$ cat config.mk
export PLATFORM = asap7
export DESIGN_NAME = bus_arbiter4
export DESIGN_NICKNAME = d
export VERILOG_FILES = /design/src/rtl/bus_arbiter4.sv
export SDC_FILE = /design/constraint.sdc
export NUM_CORES = 1
export LEC_CHECK = 0
export BUFFER_PORTS_ARGS = -buffer_cell BUFx2_ASAP7_75t_R
export CORE_MARGIN = 1
export CORE_UTILIZATION = 32
export CORNER = BC
export CTS_CLUSTER_SIZE = 14
export DETAILED_ROUTE_END_ITERATION = 6
export PLACE_DENSITY = 0.65
export SYNTH_ARGS = -nofsm -noshare
export SYNTH_HDL_FRONTEND = slang
export SYNTH_SLANG_ARGS = --single-unit
$ cat constraint.sdc
# times in ps, capacitances in fF
create_clock -name CLK -period 361 [get_ports CLK]
set_clock_uncertainty 5 [all_clocks]
set_input_delay 36.1 -clock CLK [delete_from_list [all_inputs] [get_ports CLK]]
set_output_delay 36.1 -clock CLK [all_outputs]
set_load 5 [all_outputs]
$ cat src/rtl/bus_arbiter4.sv
// ---------------------------------------------------------------------------
// bus_arbiter4 : round-robin arbiter for a shared 16-bit datapath bus
//
// Four sources (PC, MARMUX, ALU, MDR on the LC-3 datapath) request the bus.
// One registered, one-hot grant is issued at a time. The encoded grant index
// drives the select of an internal mux16_4to1, and the mux output is gated
// to zero whenever no grant is active.
//
// Optional feature macro: BUS_ARB_TIMEOUT_EN
//   defined   : an owner that has held the bus for MAX_HOLD cycles is rotated
//               out if any other source is waiting. A lone owner keeps the bus.
//   undefined : the owner keeps the bus until it drops its request.
//               MAX_HOLD is only range-checked in this build.
//
// Parameters
//   MAX_HOLD  max consecutive grant cycles before forced rotation (1..255)
//
// Ports
//   CLK      in   1   system clock, rising edge
//   RST_N    in   1   asynchronous active-low reset
//   REQ      in   4   per-source request, held while the bus is needed
//   D_IN0-3  in   16  source data
//   GNT      out  4   one-hot grant (registered)
//   SEL      out  2   encoded grant index (registered), mux select
//   BUS_OUT  out  16  selected data, 16'h0000 when idle
//   BUS_VLD  out  1   any grant active
// ---------------------------------------------------------------------------

// 4:1 mux of 16-bit words. This is the bus driver that SEL steers.
module mux16_4to1 (
    input  logic [1:0]  sel,
    input  logic [15:0] d0,
    input  logic [15:0] d1,
    input  logic [15:0] d2,
    input  logic [15:0] d3,
    output logic [15:0] y
);
    always_comb begin
        case (sel)
            2'd0:    y = d0;
            2'd1:    y = d1;
            2'd2:    y = d2;
            default: y = d3;
        endcase
    end
endmodule

module bus_arbiter4 #(
    parameter int MAX_HOLD = 8
) (
    input  logic        CLK,
    input  logic        RST_N,
    input  logic [3:0]  REQ,
    input  logic [15:0] D_IN0,
    input  logic [15:0] D_IN1,
    input  logic [15:0] D_IN2,
    input  logic [15:0] D_IN3,
    output logic [3:0]  GNT,
    output logic [1:0]  SEL,
    output logic [15:0] BUS_OUT,
    output logic        BUS_VLD
);

    if (MAX_HOLD < 1 || MAX_HOLD > 255) begin : g_bad_max_hold
        $error("bus_arbiter4: MAX_HOLD must be in 1..255");
    end

    typedef enum logic {
        S_IDLE  = 1'b0,
        S_GRANT = 1'b1
    } state_t;

    state_t      state, state_nxt;
    logic [3:0]  gnt_nxt;
    logic [1:0]  sel_nxt;
    logic [1:0]  last, last_nxt;
    logic [3:0]  others;
    logic        rr_found;
    logic [1:0]  rr_idx;
    logic        new_grant;
    logic        timeout;
    logic [15:0] mux_y;

    // Round-robin search: first set bit of mask starting at from+1, wrapping.
    // Returns {found, index}.
    function automatic logic [2:0] rr_pick(input logic [3:0] mask,
                                           input logic [1:0] from);
        logic [2:0] res;
        logic [1:0] idx;
        res = 3'b000;
        for (int k = 1; k <= 4; k++) begin
            idx = from + 2'(k);
            if (!res[2] && mask[idx]) res = {1'b1, idx};
        end
        return res;
    endfunction

    // Candidates for the next grant never include the current owner. In IDLE
    // GNT is zero, so this is simply REQ.
    assign others = REQ & ~GNT;

    always_comb begin
        {rr_found, rr_idx} = rr_pick(others, last);
    end

`ifdef BUS_ARB_TIMEOUT_EN
    localparam logic [7:0] HOLD_LIMIT = 8'(MAX_HOLD - 1);

    logic [7:0] hold_cnt;

    // ">=" rather than "==" so a requester that shows up after the count has
    // already passed the limit still forces rotation at the next edge.
    assign timeout = (hold_cnt >= HOLD_LIMIT);

    always_ff @(posedge CLK or negedge RST_N) begin
        if (!RST_N) begin
            hold_cnt <= 8'd0;
        end else if (new_grant) begin
            hold_cnt <= 8'd0;
        end else if (state == S_GRANT && state_nxt == S_GRANT &&
                     hold_cnt != 8'hFF) begin
            hold_cnt <= hold_cnt + 8'd1;
        end
    end
`else
    assign timeout = 1'b0;
`endif

    // Next-state / next-grant logic. A hand-off replaces GNT in a single
    // register update, so there is never a cycle with two bits set and no
    // idle bubble when another source is waiting.
    always_comb begin
        state_nxt = state;
        gnt_nxt   = GNT;
        sel_nxt   = SEL;
        last_nxt  = last;
        new_grant = 1'b0;

        case (state)
            S_IDLE: begin
                if (rr_found) new_grant = 1'b1;
            end
            S_GRANT: begin
                if (!REQ[SEL]) begin
                    if (rr_found) begin
                        new_grant = 1'b1;
                    end else begin
                        state_nxt = S_IDLE;
                        gnt_nxt   = 4'b0000;
                        sel_nxt   = 2'd0;
                    end
                end else if (timeout && rr_found) begin
                    new_grant = 1'b1;
                end
            end
        endcase

        if (new_grant) begin
            state_nxt = S_GRANT;
            gnt_nxt   = 4'b0001 << rr_idx;
            sel_nxt   = rr_idx;
            last_nxt  = rr_idx;
        end
    end

    // LAST resets to 3 so source 0 is first in line after reset.
    always_ff @(posedge CLK or negedge RST_N) begin
        if (!RST_N) begin
            state <= S_IDLE;
            GNT   <= 4'b0000;
            SEL   <= 2'd0;
            last  <= 2'd3;
        end else begin
            state <= state_nxt;
            GNT   <= gnt_nxt;
            SEL   <= sel_nxt;
            last  <= last_nxt;
        end
    end

    mux16_4to1 u_mux (
        .sel (SEL),
        .d0  (D_IN0),
        .d1  (D_IN1),
        .d2  (D_IN2),
        .d3  (D_IN3),
        .y   (mux_y)
    );

    assign BUS_VLD = |GNT;
    // Gate after the mux so the idle bus reads zero regardless of SEL.
    assign BUS_OUT = BUS_VLD ? mux_y : 16'h0000;

endmodule

* Word level (Yosys, flattened, before mapping) *
Index checks and enable logic that the tools add are counted.
W data, S select, Z words.

word-level totals
  flip-flop bits (word level) = 9
  bits of input ports = 70
  word-level logic and storage cells = 60
  output and inout port bits = 23

cells by class
  bitwise logic cells = 3
  add/sub/neg operators = 3
  reductions and logical operators = 10
  equality and inequality tests = 4
  order comparisons = 5
  muxes and demuxes = 30
  shift-type cells = 1

operators with widths
  operator               count
  $pmux W16 S3           1
  $mux W16               1
  $mux W4                4
  $lt A2 B3 Y1 const B   5
  $mux W3                4
  $bmux W1 S2            5
  $mux W1                10
  $mux W2                4
  $add A2 B2 Y2 const B  2
  $and A4 B4 Y4          1
  $not A4 Y4             1
  $reduce_or A4 Y1       1
  $shl A1 B2 Y4 const A  1
  $logic_and A1 B1 Y1    3
  $logic_not A1 Y1       3
  $reduce_and A3 Y1      1
  $add A2 B1 Y2 const B  1
  $eq A2 B1 Y1 const B   1
  $eq A2 B2 Y1 const B   1
  $logic_not A2 Y1       1
  $ne A2 B1 Y1 const B   1
  $ne A2 B2 Y1 const B   1
  $pmux W1 S2            1
  $reduce_bool A2 Y1     1
  $not A1 Y1             1

* Logic depth before layout (Yosys ltp) *
Gate-level depths: netlist (run 1).

  word-level depth = 19
  gate-level depth with buffers = 6
  mapped depth without buffers = 5

* Cells and area by module *
Synthesis (run 1) repeated with hierarchy kept, for this count alone.

unflattened totals
  cell total of the unflattened synthesis = 198
  area total of the unflattened synthesis = 21.564 um^2

modules (own cells, without submodules)
  module        times used  area an instance (um^2)  cells an instance
  mux16_4to1    1           11.795                   122
  bus_arbiter4  1           9.769                    76

* Worst setup path after synthesis (run 1) *
No wires, ideal clock.

  kind = flip-flop to output port
  from = register GNT[1]
  to = output port BUS_OUT[10]
  stages on the path, launching flop included = 5
  arrival time = 180.4 ps
  path slack = 139.5 ps
  cells stage by stage = DFFASRHQNx1 -> INVx1 -> OR4x1 -> BUFx2 -> OA211x2

on the way
  word-level cells in the longest chain between the ends = 2

RTL lines
  element                   RTL line  RTL
  start: declaration        58        output logic [3:0] GNT,
  start signal: assignment  175       GNT <= gnt_nxt;
  $reduce_or A4 Y1          190       assign BUS_VLD = |GNT;
  named net BUS_VLD         61        output logic BUS_VLD
  $mux W16                  192       assign BUS_OUT = BUS_VLD ? mux_y : 16'h0000;
  end: declaration          60        output logic [15:0] BUS_OUT,

The timed path passes the listed nets, and every way through them passes these cells.

* Worst setup path after layout (run 1) *
  from = register SEL[0]
  to = output port BUS_OUT[11]

on the way
  word-level cells in the longest chain between the ends = 3
  elaborated cells on any way between the ends = 5
  those cells by class = 2 x eq/ne; 2 x mux; 1 x reduce/logical

RTL lines
  element                               RTL line  RTL
  start: declaration                    59        output logic [1:0] SEL,
  start signal: assignment              176       SEL <= sel_nxt;
  $eq A2 B2 Y1 (tied with other cells)  39        case (sel)
  $pmux W16 S3 *                        39
  $mux W16 *                            192

Every way passes the cells marked *; elsewhere a longest branch is shown, timed or not.

==> results of run 1 <==
==> how the worst max path moves through the flow <==
stage / endpoint / start / slack, ps / cells after the start
2_1_floorplan: BUS_OUT[10] / GNT[1] / 140 / 4
3_3_place_gp: BUS_OUT[10] / SEL[0] / 106 / 6
3_5_place_dp: BUS_OUT[14] / SEL[0] / 105 / 6
4_1_cts: BUS_OUT[10] / SEL[0] / 74 / 6
5_1_grt: BUS_OUT[8] / SEL[0] / 60 / 6
6_report: BUS_OUT[11] / SEL[0] / 66 / 6
==> worst max-delay path, stage by stage, from the launching register on <==
cell	delay (ps)
DFFASRHQNx1	39
BUFx3	34
INVx2	48
AO21x1	29
OR2x2	16
OA211x2	25
BUFx2	20
==> power groups by stage <==
stage               registers, mW  logic (mW)  clock network [mW]
global route               0.0881       0.578              0.0290
detailed placement         0.0875       0.558                   0
floorplan                  0.0737       0.469                   0
finish                     0.0861       0.557              0.0276
global placement           0.0873       0.557                   0
CTS                        0.0866       0.559              0.0277
==> cell usage in the layout, fill, tap and decap left out, drive strengths merged <==
master      n
AND3        3
BUF        97
TIEHI       9
DFFASRHQN   9
OR3         3
NAND2       5
AOI21       1
OR2        16
OA221       1
OA211      17
AO21       35
OA21        1
AND2       36
OAI21       4
MAJ         1
AO32        4
INV        10
AOI221      1
AO22        3
NOR2        3
OR4         1
==> cells by family (layout without fill, tap and decap cells) <==
family / Yosys count / after routing / share of synthesized area (%)
compound gates: 67 / 67 / 39.3
fa+ha+maj: 1 / 1 / 0.734
buf+inv: 21 / 107 / 7.75
flops: 9 / 9 / 19.1
other cells: 1 / 9 / 0.245
simple gates: 67 / 67 / 32.9
==> per-stage QoR <==
| step | setup WS (ps) | cell area (µm²) | power, mW |
|---|---|---|---|
| after floorplan | 140 | 18.2 | 0.543 |
| after global placement | 106 | 25.7 | 0.645 |
| after detailed placement | 105 | 25.7 | 0.646 |
| after CTS | 73.7 | 26.0 | 0.673 |
| after global routing | 59.9 | 26.0 | 0.695 |
| final | 65.8 | 26.0 | 0.670 |
==> registers in the layout (all words and copies together) (netlist names) <==
| register | cells |
|---|---|
| last | 2 |
| SEL | 2 |
| GNT | 4 |
| state | 1 |
==> area by class of cell <==
cell class	instances	area (µm²)	share of cell area, %
Multi-Input combinational cell	135	13.0	50.2
Timing Repair Buffer	93	6.79	26.2
Sequential cell	9	3.41	13.1
Tap cell	54	1.57	6.06
Inverter	10	0.467	1.80
Tie cell	9	0.394	1.52
Clock buffer	4	0.292	1.12
==> metal layers <==
layer | track usage (%) | wire (µm) | part of all wire, %
M7 | 0 | 0 | 0
M6 | 0 | 0 | 0
M5 | 4.78 | 57 | 11
M4 | 1.80 | 48 | 9.0
M3 | 12.3 | 220 | 41
M2 | 15.9 | 208 | 39
==> impl_metrics.env, run 1 <==
export IMPL_yosysWarnings=1
export IMPL_irDropWorstVdd_uv=3790
export IMPL_cts_hold_fix_buffers=0
export IMPL_cts_max_level=1
export IMPL_post_place_cells=310
export IMPL_r2r_cells=6
export IMPL_cts_buffers=3
export IMPL_cts_resized=0
export IMPL_slew_viol_final=0
export IMPL_areaGrowthSynthToFinish_pct=45.3
export IMPL_fill_cells=325
export IMPL_cts_buffer_depth=2
export IMPL_row_count=27
export IMPL_yosys_top_cells_count="AND2x2, AO21x1, OA211x2"
export IMPL_synth_async_reset_ratio_pct=100
export IMPL_power_density_nw_per_um2=25800
export IMPL_drc=0
export IMPL_grt_max_degree=37
export IMPL_ys_ff_latch=9
export IMPL_maxCapViolations=0
export IMPL_first_iter_violations=35
export IMPL_p_clk_share_pct=4.1
export IMPL_clockRootBuffer="BUFx2"
export IMPL_io_pins=93
export IMPL_drive_gt1_share_pct=65.8
export IMPL_detail_route_wl_per_cell_um=1.70
export IMPL_start_kind="flop"
export IMPL_worstPathArrival_ps=254
export IMPL_synth_main_ff_cell="DFFASRHQNx1"
export IMPL_ys_seq_area_share_pct=19.1
export IMPL_hold_violations=0
export IMPL_cts_tree="built"
export IMPL_critical_path_endpoint_type="output port"
export IMPL_die_w_um=9.47
export IMPL_worstHoldPathType="input pin to async pin"
export IMPL_synth_area_um2=17.9
export IMPL_vias_per_cell=6.00
export IMPL_min_period_ps=295
export IMPL_synth_top_cells_by_area="DFFASRHQNx1, AND2x2, AO21x1"
export IMPL_fmax_mhz=3390
export IMPL_ant_nets=0
export IMPL_instances_no_fill=314
export IMPL_die_h_um=9.47
export IMPL_regToRegEndpoint="last[0]"
export IMPL_dr_pass1_iters=3
export IMPL_rsz0062_at_grt="false"
export IMPL_clk_pin_slew_ps=13
export IMPL_synthCells=166
export IMPL_final_util_pct=48.1
export IMPL_grt_usage_pct=7.06
export IMPL_diodes=0
export IMPL_place_congestion=0.524
export IMPL_finalSetupViolations=0
export IMPL_required_ps=320
export IMPL_synth_area_per_cell_um2=0.108
export IMPL_power_switching_mw=0.332
export IMPL_ff2ff_setup_slack_ps=110
export IMPL_clk_latency_ps=28
export IMPL_yosysTopAreaCellShare_pct=19.1
export IMPL_postCtsSetupRepairBufs=0
export IMPL_nets=331
export IMPL_dp_hpwl_um=420
export IMPL_io_buffers=92
export IMPL_dieArea_um2=89.7
export IMPL_vias=1883
export IMPL_p_seq_share_pct=12.8
export IMPL_core_area_um2=53.9
export IMPL_synth_distinct_cells=24
export IMPL_period_share_pct=81.8
export IMPL_drt_wl_total_um=534
export IMPL_critPathKind="flop to output port"
export IMPL_run_status="completed"
export IMPL_synth_top_cell_by_area="DFFASRHQNx1"
export IMPL_grt_pass1_vias=1780
export IMPL_r2r_start="SEL[0]"
export IMPL_relSlewSlack_pct=66.6
export IMPL_grt_ovfl_total=0
export IMPL_combPwrFrac_pct=83.0
export IMPL_start_util_pct=33.1
export IMPL_worst_pin_slew_ps=107
export IMPL_p_int_mw=0.338
export IMPL_setup_tns_final_ps=0
export IMPL_p_leak_nw=15.4
export IMPL_worstPathMaxFanout=36
export IMPL_sw_frac_of_total_pct=49.6
export IMPL_grt_pass1_wl_um=813
export IMPL_cts_sinks=9
export IMPL_fin_hold_ws_ps=0.751
export IMPL_synth_most_common_cell="AND2x2"
(Power assumes the default switching activity.)
==> run 2: changes to the inputs <==
==> constraint.sdc (replaced) <==
# times in ps, capacitances in fF
create_clock -name CLK -period 309 [get_ports CLK]
set_clock_uncertainty 5 [all_clocks]
set_input_delay 30.9 -clock CLK [delete_from_list [all_inputs] [get_ports CLK]]
set_output_delay 30.9 -clock CLK [all_outputs]
set_load 5 [all_outputs]
==> run 2 against run 1 <==
Compared with the run above:
- combinational power increased by 18%
- count of clock-buffer cells in the layout unchanged
- global-route usage increased by 0.075 points
- core utilization increased by 0.70 points
- critical endpoint is now BUS_OUT[8]
- sequential power increased by 13%
- largest cell class unchanged
- critical path type unchanged
- total power increased by 20%
==> impl_metrics.env, run 2 (synthesis results as in run 1) <==
export IMPL_run_status="completed"
export IMPL_die_w_um=9.47
export IMPL_worstPathMaxFanout=35
export IMPL_first_iter_violations=29
export IMPL_detail_route_wl_per_cell_um=1.72
export IMPL_setup_tns_final_ps=0
export IMPL_ant_nets=0
export IMPL_io_buffers=92
export IMPL_grt_pass1_wl_um=823
export IMPL_vias_per_cell=6.03
export IMPL_fin_hold_ws_ps=5.87
export IMPL_place_congestion=0.522
export IMPL_fill_cells=327
export IMPL_die_h_um=9.47
export IMPL_irDropWorstVdd_uv=4940
export IMPL_critical_path_endpoint_type="output port"
export IMPL_cts_buffers=3
export IMPL_finalSetupViolations=0
export IMPL_cts_sinks=9
export IMPL_m2Wirelength_um=202
export IMPL_regArea_um2=3.41
export IMPL_grt_usage_pct=7.14
export IMPL_hold_violations=0
export IMPL_fmax_mhz=3410
export IMPL_vias=1907
export IMPL_clk_pin_slew_ps=15
export IMPL_grt_ovfl_total=0
export IMPL_start_kind="flop"
export IMPL_final_common_cell="BUFx2"
export IMPL_dr_pass1_iters=2
export IMPL_worstPathArrival_ps=257
export IMPL_cts_tree="built"
export IMPL_grt_max_degree=36
export IMPL_start_util_pct=33.1
export IMPL_min_period_ps=293
export IMPL_r2r_start="SEL[0]"
export IMPL_r2r_cells=5
export IMPL_clk_latency_ps=29
export IMPL_drt_wl_total_um=542
export IMPL_layout_common_cells="BUFx2, AND2x2, AO21x1"
export IMPL_critPathKind="flop to output port"
export IMPL_required_ps=273
export IMPL_rsz0062_at_grt="false"
export IMPL_top_register="GNT"
export IMPL_areaGrowthSynthToFinish_pct=47.4
export IMPL_dp_hpwl_um=430
export IMPL_grt_pass1_vias=1784
export IMPL_ff2ff_setup_slack_ps=56
export IMPL_drive_gt1_share_pct=66.0
export IMPL_dr_wl_m3_um=233
export IMPL_worstHoldPathType="input pin to async pin"
export IMPL_relSlewSlack_pct=69.8
export IMPL_clockRootBuffer="BUFx2"
export IMPL_slew_viol_final=0
export IMPL_row_count=27
export IMPL_multiInputGateArea_um2=13.0
export IMPL_period_share_pct=94.9
export IMPL_worst_pin_slew_ps=96.7
export IMPL_drc=0
export IMPL_power_density_nw_per_um2=30600
export IMPL_diodes=0
export IMPL_maxCapViolations=0
export IMPL_postCtsSetupRepairBufs=0
export IMPL_io_pins=93
export IMPL_p_leak_nw=15.8
export IMPL_cts_max_level=1
export IMPL_m4_length_um=59
export IMPL_reg_top3="GNT: 4 flops, SEL: 2 flops, last: 2 flops"
export IMPL_nets=333
export IMPL_cts_buffer_depth=2
export IMPL_dieArea_um2=89.7
export IMPL_regToRegEndpoint="last[0]"
export IMPL_largest_reg_flops=4
export IMPL_core_area_um2=53.9
-- run 2: final cells by class --
class | instances | share of cell area (%)
Multi-Input combinational cell | 135 | 49.5
Timing Repair Buffer | 95 | 26.6
Sequential cell | 9 | 12.9
Tap cell | 54 | 5.98
Inverter | 10 | 1.77
Clock buffer | 4 | 1.72
Tie cell | 9 | 1.49
-- run 2: worst max-delay path by stage --
| stage | from | end | slack [ps] | depth (start not counted) |
|---|---|---|---|---|
| after CTS | SEL[0] | BUS_OUT[12] | 19 | 5 |
| after detailed placement | SEL[0] | BUS_OUT[12] | 52 | 5 |
| after global placement | SEL[0] | BUS_OUT[6] | 55 | 5 |
| after floorplan | GNT[1] | BUS_OUT[10] | 93 | 4 |
| final | SEL[0] | BUS_OUT[8] | 16 | 5 |
| after global routing | SEL[0] | BUS_OUT[8] | 6 | 5 |
-- run 2: metal layers --
layer	GRT usage [%]	vias up	part of all wire (%)
M1	-	766	-
M2	16.4	930	37
M3	12.7	158	43
M4	2.08	53	11
M5	3.82	0	8.7
M6	0	0	0
M7	0	-	0
-- run 2: stage by stage --
stage / setup slack (ps) / instances / total power [mW] / utilization, % / area [µm²]
global route: 5.61 / 316 / 0.834 / 48.9 / 26.3
detailed placement: 52.0 / 311 / 0.759 / 47.9 / 25.8
floorplan: 92.7 / 174 / 0.634 / - / 18.2
finish: 15.7 / 316 / 0.806 / 48.9 / 26.3
global placement: 55.0 / 311 / 0.757 / 47.9 / 25.8
CTS: 18.7 / 316 / 0.810 / 48.9 / 26.3
-- run 2: timing repair --
item,in CTS,in global routing
gates resized for setup,0,0
hold endpoints to repair,9,0
setup endpoints to repair,0,0
hold buffers,1,0
-- run 2: critical path: stages, from the launching register on --
cell         delay [ps]
DFFASRHQNx1          76
INVx2                52
AO21x1               29
OR2x2                16
OA211x2              24
BUFx2                20
-- run 2: power by group --
part           switching (mW)  internal, mW
combinational           0.344         0.313
sequential             0.0298        0.0676
clock                  0.0163        0.0346
==> run 3: changes to the inputs <==
--- a/config.mk
+++ b/config.mk
@@ -5,8 +5,8 @@
 export SDC_FILE = /design/constraint.sdc
 export NUM_CORES = 1
 export LEC_CHECK = 0
-export BUFFER_PORTS_ARGS = -buffer_cell BUFx2_ASAP7_75t_R
-export CORE_MARGIN = 1
+export BUFFER_PORTS_ARGS = -buffer_cell BUFx3_ASAP7_75t_R
+export CORE_MARGIN = 0.5
 export CORE_UTILIZATION = 32
 export CORNER = BC
 export CTS_CLUSTER_SIZE = 14
==> run 3 against run 2 <==
Compared with the run above:
- sequential share of layout area down 0.60 points
- non-clock buffer count is the same
- final area up 4.9%
- first-iteration DRC count shrank 17%
- flip-flop and latch count unchanged
- sequential power fell by 8.4%
- fmax grew 15%
- count of clock-buffer cells in the layout did not move
- critical path type unchanged
- largest power group unchanged
==> impl_metrics.env, run 3 (synthesis results as in run 1) <==
export IMPL_r2r_cells=6
export IMPL_ant_nets=0
export IMPL_grt_usage_pct=8.64
export IMPL_dr_pass1_iters=2
export IMPL_regArea_um2=3.41
export IMPL_min_period_ps=256
export IMPL_clk_latency_ps=29
export IMPL_grt_pass1_wl_um=782
export IMPL_worstPathMaxFanout=17
export IMPL_post_route_cell_area_um2=27.6
export IMPL_critPathKind="flop to output port"
export IMPL_vias_per_cell=6.09
export IMPL_drc=0
export IMPL_start_kind="flop"
export IMPL_cts_buffers=3
export IMPL_clk_pin_slew_ps=15
export IMPL_io_pins=93
export IMPL_cts_max_level=1
export IMPL_p_leak_nw=17.7
export IMPL_post_place_cells=311
export IMPL_run_status="completed"
export IMPL_place_area_um2=27.1
export IMPL_drt_wl_total_um=510
export IMPL_grt_ovfl_total=0
export IMPL_final_common_cell="BUFx3"
export IMPL_irDropWorstVdd_uv=5120
export IMPL_place_congestion=0.514
export IMPL_setup_tns_final_ps=0
export IMPL_slew_viol_final=0
export IMPL_period_share_pct=82.8
export IMPL_postCtsSetupRepairBufs=0
export IMPL_diodes=0
export IMPL_maxCapViolations=0
export IMPL_finalSetupViolations=0
export IMPL_cts_tree="built"
export IMPL_detail_route_wl_per_cell_um=1.61
export IMPL_core_area_um2=53.9
export IMPL_drive_gt1_share_pct=66.0
export IMPL_start_util_pct=33.1
export IMPL_reg_top3="GNT: 4 flops, SEL: 2 flops, last: 2 flops"
export IMPL_fmax_mhz=3910
export IMPL_cts_sinks=9
export IMPL_relSlewSlack_pct=69.2
export IMPL_crit_end="BUS_OUT[15]"
export IMPL_critical_path_endpoint_type="output port"
export IMPL_power_mw=0.841
export IMPL_instances_no_fill=316
export IMPL_fill_cells=340
export IMPL_dieArea_um2=71.8
export IMPL_largest_reg_flops=4
export IMPL_cts_resized=0
export IMPL_dp_hpwl_um=393
export IMPL_first_iter_violations=24
export IMPL_final_util_pct=51.2
export IMPL_ff2ff_setup_slack_ps=94
export IMPL_multiInputGateArea_um2=13.0
export IMPL_power_density_nw_per_um2=30400
export IMPL_crit_start="GNT[1]"
export IMPL_cts_buffer_depth=2
export IMPL_required_ps=273
export IMPL_layout_common_cells="BUFx3, AND2x2, AO21x1"
export IMPL_clockRootBuffer="BUFx2"
export IMPL_die_h_um=8.47
export IMPL_io_buffers=92
export IMPL_rsz0062_at_grt="false"
export IMPL_vias=1925
export IMPL_regToRegEndpoint="last[0]"
export IMPL_worstHoldPathType="input pin to async pin"
export IMPL_grt_max_degree=36
export IMPL_r2r_start="SEL[0]"
export IMPL_nets=333
export IMPL_hold_violations=0
export IMPL_grt_pass1_vias=1841
export IMPL_row_count=27
export IMPL_worst_pin_slew_ps=98.7
export IMPL_top_register="GNT"
export IMPL_die_w_um=8.47
export IMPL_areaGrowthSynthToFinish_pct=54.6
export IMPL_worstPathArrival_ps=220
run 3: cell count changes in the layout (fill, tap and decap cells not counted):
cell    change
BUFx3      +93
BUFx2      -92
BUFx6f      -1
run 3: through the flow:
| step | hold WS, ps | worst slack (ps) |
|---|---|---|
| 2_1_floorplan | 0.108 | 92.7 |
| 3_3_place_gp | 28.7 | 88.0 |
| 3_5_place_dp | 28.9 | 88.9 |
| 4_1_cts | 2.00 | 54.0 |
| 5_1_grt | 1.92 | 47.3 |
| 6_report | 2.01 | 53.0 |
run 3: how the worst min path moves through the flow:
| stage | slack [ps] | cells past startpoint | endpoint |
|---|---|---|---|
| after floorplan | 0.1 | 0 | last[0] |
| after global placement | 29 | 1 | last[1] |
| after detailed placement | 29 | 1 | last[1] |
| after CTS | 2 | 2 | GNT[1] |
| after global routing | 2 | 2 | GNT[1] |
| final | 2 | 2 | SEL[0] |
run 3: metal layers:
layer  routed length [µm]  vias to the layer above  GRT usage, %
M1                      -                      766             -
M2                    173                      956          18.1
M3                    225                      145          16.7
M4                     65                       58          2.51
M5                     45                        0          5.06
M6                      0                        0             0
M7                      0                        -             0
run 3: where the power goes:
part	internal (mW)	leakage, nW	total, mW	switching (mW)
clock network	0.0346	0.359	0.0510	0.0164
logic	0.347	16.3	0.701	0.354
registers	0.0675	1.02	0.0892	0.0216
total	0.449	17.7	0.841	0.392
run 3: critical path, stage by stage (launching register included):
cell and delay, ps:
DFFASRHQNx1 53, INVx1 15, OR4x1 53, OA211x2 46, BUFx3 18
run 3: cell type report:
type | count | area share [%]
clock buffers | 4 | 1.64
well taps | 54 | 5.70
flip-flops and latches | 9 | 12.3
repair buffers | 95 | 30.0
inverters | 10 | 1.69
multi-input cells | 135 | 47.2
tie cells | 9 | 1.42
run 3: what timing repair did:
action | in CTS | in global routing
hold buffers | 1 | 0
hold endpoints to repair | 9 | 0
setup endpoints to repair | 0 | 0
